===== src/rtl/button_debounce_if.sv =====
// Button bundle between the board-facing pins and the debouncer.
// The slave side is the debouncer, and the master side is whoever drives the raw pins.
interface button_debounce_if #(
    parameter int width_p = 3
);
    logic [width_p-1:0] button_async_unsafe_i;
    logic [width_p-1:0] button_o;
    logic [width_p-1:0] rise_o;
    logic [width_p-1:0] fall_o;

    modport master (output button_async_unsafe_i, input button_o, rise_o, fall_o);
    modport slave  (input button_async_unsafe_i, output button_o, rise_o, fall_o);
endinterface


===== src/rtl/button_debounce.sv =====
// Per-channel two-flop synchronizer plus stable-count debounce filter.
// BUTTON_DEBOUNCE_EDGE_EN builds registered rise/fall pulses; otherwise they are tied to 0.
module button_debounce_lane #(
    parameter int debounce_cycles_p = 120000,
    parameter int cnt_w_p           = $clog2(debounce_cycles_p + 1)
) (
    input  logic clk_i,
    input  logic reset_i,
    input  logic raw,
    output logic level,
    output logic rise,
    output logic fall
);
    localparam logic [cnt_w_p-1:0] last_c = cnt_w_p'(debounce_cycles_p - 1);

    logic               meta;
    logic               sync;
    logic [cnt_w_p-1:0] count;
    logic               differ;
    logic               accept;

    assign differ = (sync != level);
    assign accept = differ && (count == last_c);

    always_ff @(posedge clk_i or posedge reset_i) begin
        if (reset_i) begin
            meta <= 1'b0;
            sync <= 1'b0;
        end else begin
            meta <= raw;
            sync <= meta;
        end
    end

    // Any return of sync to the accepted level restarts the count, so the count never wraps.
    always_ff @(posedge clk_i or posedge reset_i) begin
        if (reset_i) begin
            count <= '0;
            level <= 1'b0;
        end else if (!differ) begin
            count <= '0;
        end else if (accept) begin
            count <= '0;
            level <= sync;
        end else begin
            count <= count + cnt_w_p'(1);
        end
    end

`ifdef BUTTON_DEBOUNCE_EDGE_EN
    // Pulses are registered on the acceptance edge, so they line up with the new level.
    always_ff @(posedge clk_i or posedge reset_i) begin
        if (reset_i) begin
            rise <= 1'b0;
            fall <= 1'b0;
        end else begin
            rise <= accept & sync;
            fall <= accept & ~sync;
        end
    end
`else
    assign rise = 1'b0;
    assign fall = 1'b0;
`endif
endmodule

module button_debounce #(
    parameter int width_p           = 3,
    parameter int debounce_cycles_p = 120000
) (
    input  logic             clk_i,
    input  logic             reset_i,
    button_debounce_if.slave bus
);
    localparam int cnt_w_c = $clog2(debounce_cycles_p + 1);

    for (genvar gi = 0; gi < width_p; gi++) begin : g_lane
        button_debounce_lane #(
            .debounce_cycles_p (debounce_cycles_p),
            .cnt_w_p           (cnt_w_c)
        ) u_lane (
            .clk_i   (clk_i),
            .reset_i (reset_i),
            .raw     (bus.button_async_unsafe_i[gi]),
            .level   (bus.button_o[gi]),
            .rise    (bus.rise_o[gi]),
            .fall    (bus.fall_o[gi])
        );
    end
endmodule


===== src/flat_wrapper.sv =====
// flat-port wrapper written by rule: the top's interface ports become plain ports
module button_debounce_flat 
#(
    parameter int width_p           = 3,
    parameter int debounce_cycles_p = 120000
)
  (clk_i, reset_i, bus_button_async_unsafe_i, bus_button_o, bus_rise_o, bus_fall_o);
  button_debounce_if #(.width_p(width_p)) bus_i ();
  input  logic clk_i;
  input  logic reset_i;
  input wire logic [$bits(bus_i.button_async_unsafe_i)-1:0] bus_button_async_unsafe_i;
  output wire logic [$bits(bus_i.button_o)-1:0] bus_button_o;
  output wire logic [$bits(bus_i.rise_o)-1:0] bus_rise_o;
  output wire logic [$bits(bus_i.fall_o)-1:0] bus_fall_o;
  assign bus_i.button_async_unsafe_i = bus_button_async_unsafe_i;
  assign bus_button_o = bus_i.button_o;
  assign bus_rise_o = bus_i.rise_o;
  assign bus_fall_o = bus_i.fall_o;
  button_debounce #(.width_p(width_p), .debounce_cycles_p(debounce_cycles_p)) u_core (.clk_i(clk_i), .reset_i(reset_i), .bus(bus_i));
endmodule

===== config.mk =====
export PLATFORM = asap7
export DESIGN_NAME = button_debounce_flat
export DESIGN_NICKNAME = d
export VERILOG_FILES = /design/src/rtl/button_debounce_if.sv /design/src/rtl/button_debounce.sv /design/src/flat_wrapper.sv
export SDC_FILE = /design/constraint.sdc
export NUM_CORES = 1
export LEC_CHECK = 0
export BUFFER_PORTS_ARGS = -buffer_cell BUFx2_ASAP7_75t_R
export CAP_MARGIN = 20
export CORE_MARGIN = 2
export CORE_UTILIZATION = 25
export CORNER = WC
export CTS_CLUSTER_DIAMETER = 25
export DETAILED_ROUTE_END_ITERATION = 10
export PLACE_DENSITY = 0.37
export SYNTH_ARGS = -nofsm -noshare
export SYNTH_HDL_FRONTEND = slang
export SYNTH_SLANG_ARGS = --single-unit
export TNS_END_PERCENT = 1

===== constraint.sdc =====
# times in ps, capacitances in fF
create_clock -name clk_i -period 490 [get_ports clk_i]
set_input_delay 73.5 -clock clk_i [delete_from_list [all_inputs] [get_ports clk_i]]
set_output_delay 73.5 -clock clk_i [all_outputs]
set_load 1 [all_outputs]

==> results.py, run 1 <==
metrics = {
    "placed_design": {
        "post-dp-hpwl_um": 543.9,
        "routabilityCongestion": 0.5064,
        "portBuffers": 7,
    },
    "finish": {
        "final_nets": 359,
        "num_antenna_cells": 0,
        "most-common-layout-cells": "60 x DFFASRHQNx1, 60 x TIEHIx1, 29 x AND3x1",
        "drive_gt1_frac": 0.2423,
        "syn_to_final_growth_pct": 16.78,
    },
    "sta": {
        "period_minus_slack_ps": 443.9,
        "setup_viol": 0,
        "drv_slew": 0,
        "finalHoldViolCount": 0,
        "fin_worst_skew_ps": 5.631,
        "max_freq_ghz": 2.253,
        "post-route-period-util": 0.9060,
        "worstMarginPinSlew_ps": 129.6,
        "fin_setup_tns_ps": 0,
        "slew_headroom": 0.5950,
        "rsz0062_at_grt": "false",
    },
    "critical_path": {
        "cp-end-kind": "flip-flop",
        "cp.arrival_ps": 505,
        "reg2reg_slack_ps": 46,
        "cp_max_fo": 8,
        "worstSetupPathType": "reg2reg",
        "required_ps": 551,
        "startpoint_type": "flip-flop",
    },
    "routing": {
        "drt_pass1_iterations": 2,
        "routed_wl_um": 791,
        "routed-wl-m4_um": 33,
        "vias": 2765,
        "wl_per_cell_um": 1.738,
        "wl_m3_um": 364,
        "route.detailed.drc": 0,
        "wl_m2_um": 372,
        "viasPerCell": 6.077,
        "drt_iter0_markers": 81,
        "ant_nets": 0,
    },
    "global_routing": {
        "grt_max_degree": 35,
        "grtUsageTotal": 0.03385,
        "first_global_vias": 2560,
        "grt_pass1_wl_um": 1301,
        "overflow": 0,
    },
    "pwr": {
        "total_power_w": 0.0001761,
        "leakage_nw": 463.9,
        "power_density_nw_per_um2": 3422,
        "ir_worst_vdd_uv": 998.6,
    },
    "floorplan": {
        "dieArea_um2": 298.4,
        "fp.dieW_um": 17.28,
        "core-area_um2": 170.8,
        "row_count": 48,
        "start_util": 0.2580,
        "boundaryPins": 14,
        "die_h_um": 17.28,
    },
    "logic_synthesis": {
        "syn-cell-area_um2": 44.06,
        "ys_warn_count": 1,
        "synth_seq_cells": 60,
        "yosysUniqueCellTypes": 25,
        "syn_inst": 281,
        "avgSynthCellArea_um2": 0.1568,
        "yosysSeqAreaShare": 0.5162,
    },
    "job": {
        "maxCapViolCount": 0,
    },
    "clock_tree": {
        "h-tree-depth": 3,
        "tritoncts": "done",
        "clk_path_buf_depth": 2,
        "cts.sinks": 60,
        "cts_buffers": 9,
        "cts_root_buffer": "BUFx4",
        "clkSlewWorstSetupHoldPaths_ps": 30,
        "clock_latency_ps": 90,
    },
    "outcome": {
        "status": "complete, no violations",
    },
    "min_path": {
        "hold_class": "in2async",
    },
}
[worst paths after layout]
path                                             startpoint                                to  cells after the start
max                        u_core.g_lane[1].u_lane.count[1]  u_core.g_lane[1].u_lane.count[7]                      5
min                                                 reset_i  u_core.g_lane[2].u_lane.count[1]                      2
max reg2reg                u_core.g_lane[1].u_lane.count[1]  u_core.g_lane[1].u_lane.count[7]                      5
min reg2reg                    u_core.g_lane[2].u_lane.meta      u_core.g_lane[2].u_lane.sync                      1
max in group asynchronous                           reset_i  u_core.g_lane[0].u_lane.count[2]                      3
min in group clk_i             bus_button_async_unsafe_i[2]      u_core.g_lane[2].u_lane.meta                      2
[stage by stage]
stage / worst slack (ps) / cell area (um^2) / utilization / std cells / hold slack [ps]
after global placement: 54.31 / 49.22 / 0.2883 / 434 / 69.21
after global routing: 36.08 / 51.45 / 0.3013 / 455 / 1.350
after detailed placement: 49.84 / 49.22 / 0.2883 / 434 / 69.57
final: 46.08 / 51.45 / 0.3013 / 455 / 10.72
after floorplan: 64.13 / 46.86 / - / 345 / 54.64
after CTS: 46.43 / 51.31 / 0.3005 / 453 / 3.074
[per-layer routing]
layer | GRT usage | part of all wire | up-vias
M1 | - | - | 1055
M5 | 0.01419 | 0.027 | 0
M2 | 0.07943 | 0.47 | 1634
M6 | 0 | 0 | 0
M3 | 0.05980 | 0.46 | 57
M4 | 0.01312 | 0.042 | 19
M7 | 0 | 0 | -
[logic make-up (layout without fill, tap and decap cells)]
family	after synthesis	after routing	share of synthesized area
and+or+nand+nor	127	127	0.2737
DFF	60	60	0.5162
buffers and inverters	41	55	0.05592
AOI/OAI and AO/OA	37	37	0.1013
xor gates and xnor gates	14	14	0.05096
other	2	66	0.001985
[critical path, stage by stage, from the launching register on]
cell and delay [ps]:
DFFASRHQNx1 114, OR4x1 90, BUFx2 61, OR4x1 84, NAND2x1 23, OA211x2 42
[flip-flops by register name (all words and copies together) (netlist names)]
register and flops:
u_core.g_lane.u_lane.level 3, u_core.g_lane.u_lane.meta 3, u_core.g_lane.u_lane.count 51, u_core.g_lane.u_lane.sync 3
[repair_timing]
| action | CTS | global route |
|---|---|---|
| hold buffers | 3 | 2 |
| setup buffers | 0 | 0 |
| gates resized for setup | 0 | 0 |
| hold endpoints to repair | 3 | 2 |
[report_power, final]
group / total (W) / internal [W] / switching [W]
logic: 0.0000129 / 0.00000450 / 0.00000804
clock network: 0.0000924 / 0.0000530 / 0.0000394
registers: 0.0000708 / 0.0000685 / 0.00000219
total: 0.000176 / 0.000126 / 0.0000496
[Yosys cell counts]
master	number	area, um^2
OA211x2	7	0.8165
DFFASRHQNx1	60	22.74
AND5x1	1	0.1166
NAND2x1	18	1.575
OR5x1	11	1.283
AND2x2	15	1.312
XOR2x2	11	1.764
XNOR2x2	3	0.4811
TIEHIx1	1	0.04374
OR3x1	23	2.012
NOR3x1	4	0.6415
OA21x2	5	0.5103
AOI21x1	1	0.1166
AND3x1	29	2.537
TIELOx1	1	0.04374
OR2x2	6	0.5249
BUFx2	20	1.458
INVx1	19	0.8311
BUFx3	2	0.1750
OAI21x1	18	2.100
OA31x2	3	0.6561
NAND3x1	1	0.1604
AO21x1	3	0.2624
NOR2x1	3	0.2624
OR4x1	16	1.633
[cell type report]
type	count	area, um^2
multi-input combinational	178	18.76
tie	66	2.887
tap	96	2.799
fill	818	119.3
clock buffer	16	1.866
timing repair buffer	20	1.531
inverter	19	0.8602
sequential	60	22.74
Power figures use the tool's default switching activity.
==> run 2, diff against run 1 <==
--- a/config.mk
+++ b/config.mk
@@ -13,6 +13,7 @@
 export CTS_CLUSTER_DIAMETER = 25
 export DETAILED_ROUTE_END_ITERATION = 10
 export PLACE_DENSITY = 0.37
+export RECOVER_POWER = 25
 export SYNTH_ARGS = -nofsm -noshare
 export SYNTH_HDL_FRONTEND = slang
 export SYNTH_SLANG_ARGS = --single-unit
==> results.py, run 2 (synthesized netlist as in run 1, its figures left out) <==
metrics = {
    "pwr": {
        "p_comb_frac": 0.072,
        "swShare": 0.2818,
        "p_seq_frac": 0.403,
        "ir_worst_vdd_uv": 998.6,
        "power_density_nw_per_um2": 3425,
        "clock_power_share": 0.526,
        "p_sw_w": 0.00004956,
        "power.internal_w": 0.0001258,
        "leakage_nw": 461.3,
    },
    "clock_tree": {
        "cts_resized": 0,
        "tritoncts": "done",
        "clk_path_buf_depth": 2,
        "cts_root_buffer": "BUFx4",
        "clkSlewWorstSetupHoldPaths_ps": 30,
        "h-tree-depth": 3,
        "cts_buffers": 9,
        "cts.sinks": 60,
        "cts_setup_buffers": 0,
        "clock_latency_ps": 90,
    },
    "floorplan": {
        "start_util": 0.2580,
        "boundaryPins": 14,
        "die_h_um": 17.28,
        "row_count": 48,
        "fp.dieW_um": 17.28,
        "core-area_um2": 170.8,
        "dieArea_um2": 298.4,
    },
    "finish": {
        "final_nets": 359,
        "num_antenna_cells": 0,
        "drive_gt1_frac": 0.2396,
        "largest-register": "u_core.g_lane.u_lane.count",
        "most-common-layout-cells": "60 x DFFASRHQNx1, 60 x TIEHIx1, 29 x AND3x1",
        "fillers": 819,
        "syn_to_final_growth_pct": 16.54,
        "largest_register_ffs": 51,
    },
    "sta": {
        "hold_slack_ps": 10.84,
        "rsz0062_at_grt": "false",
        "worstMarginPinSlew_ps": 361.8,
        "period_minus_slack_ps": 443.9,
        "slew_headroom": -0.1306,
        "fin_worst_skew_ps": 5.631,
        "max_freq_ghz": 2.253,
        "drv_slew": 28,
        "timing.final.ws_setup_ps": 46.08,
        "finalHoldViolCount": 0,
        "fin_setup_tns_ps": 0,
        "post-route-period-util": 0.9060,
        "setup_viol": 0,
    },
    "critical_path": {
        "required_ps": 551,
        "reg2reg_depth": 5,
        "cp_max_fo": 8,
        "startpoint_type": "flip-flop",
        "cp-end-kind": "flip-flop",
        "worstSetupPathType": "reg2reg",
        "cp.arrival_ps": 505,
        "reg2reg_slack_ps": 46,
    },
    "routing": {
        "wl_per_cell_um": 1.738,
        "ant_nets": 0,
        "vias": 2764,
        "viasPerCell": 6.075,
        "drt_pass1_iterations": 2,
        "routed_wl_um": 791,
        "drt_iter0_markers": 81,
        "wl_m3_um": 364,
        "routed-wl-m4_um": 33,
        "wl_m2_um": 372,
        "route.detailed.drc": 0,
    },
    "global_routing": {
        "grt_pass1_wl_um": 1301,
        "grtUsageTotal": 0.03385,
        "first_global_vias": 2560,
        "grt_max_degree": 35,
        "overflow": 0,
    },
    "job": {
        "maxCapViolCount": 0,
    },
    "outcome": {
        "violations": "slew limit",
        "status": "complete, but fails checks",
    },
    "placed_design": {
        "routabilityCongestion": 0.5064,
        "place_ws_ps": 49.84,
        "portBuffers": 7,
        "post-dp-hpwl_um": 543.9,
    },
    "min_path": {
        "min_path_cells": 2,
        "hold_class": "in2reg",
    },
}
run 2: cell types whose count changed in the layout (fill, tap and decap cells not counted):
cell    change
BUFx2       +1
INVx1       +1
INVx3       -1
BUFx6f      -1
run 2: worst paths after layout:
check | from | endpoint
max | u_core.g_lane[1].u_lane.count[1] | u_core.g_lane[1].u_lane.count[7]
min | bus_button_async_unsafe_i[2] | u_core.g_lane[2].u_lane.meta
max reg2reg | u_core.g_lane[1].u_lane.count[1] | u_core.g_lane[1].u_lane.count[7]
min reg2reg | u_core.g_lane[2].u_lane.meta | u_core.g_lane[2].u_lane.sync
max in group asynchronous | reset_i | u_core.g_lane[0].u_lane.count[2]
min in group asynchronous | reset_i | u_core.g_lane[2].u_lane.count[1]
run 2: area by class of cell:
type                            instances  area [um^2]  area share
Clock buffer                           16        1.866     0.03634
Multi-Input combinational cell        178        18.76      0.3654
Tie cell                               66        2.887     0.05622
Tap cell                               96        2.799     0.05451
Sequential cell                        60        22.74      0.4429
Inverter                               19       0.8311     0.01618
Timing Repair Buffer                   20        1.458     0.02839
run 2: metal layers:
metal,part of all wire,vias to the layer above,GRT usage
M7,0,-,0
M1,-,1055,-
M3,0.46,57,0.05980
M6,0,0,0
M2,0.47,1633,0.07943
M4,0.042,19,0.01312
M5,0.027,0,0.01419
run 2: timing repair:
action | in CTS | in global routing
endpoints found under the setup margin | 0 | 0
hold buffers | 3 | 2
hold endpoints to repair | 3 | 2
run 2: power by group through the flow:
stage / registers (W) / clock network (W) / logic, W
CTS: 0.0000708 / 0.0000956 / 0.0000128
detailed placement: 0.0000726 / 0 / 0.0000124
global placement: 0.0000726 / 0 / 0.0000124
global route: 0.0000709 / 0.000100 / 0.0000139
finish: 0.0000708 / 0.0000924 / 0.0000126
floorplan: 0.0000725 / 0 / 0.0000110
run 2: stage by stage:
step	utilization	total power, W	std cells	instance area (um^2)
floorplan	-	0.00008348	345	46.86
global placement	0.2883	0.00008506	434	49.22
detailed placement	0.2883	0.00008502	434	49.22
CTS	0.3005	0.0001792	453	51.31
global route	0.3007	0.0001850	455	51.35
finish	0.3007	0.0001759	455	51.35
run 2: critical path, cell delays in order (launching register included):
cell and delay (ps):
DFFASRHQNx1 114, OR4x1 90, BUFx2 61, OR4x1 84
NAND2x1 23, OA211x2 42
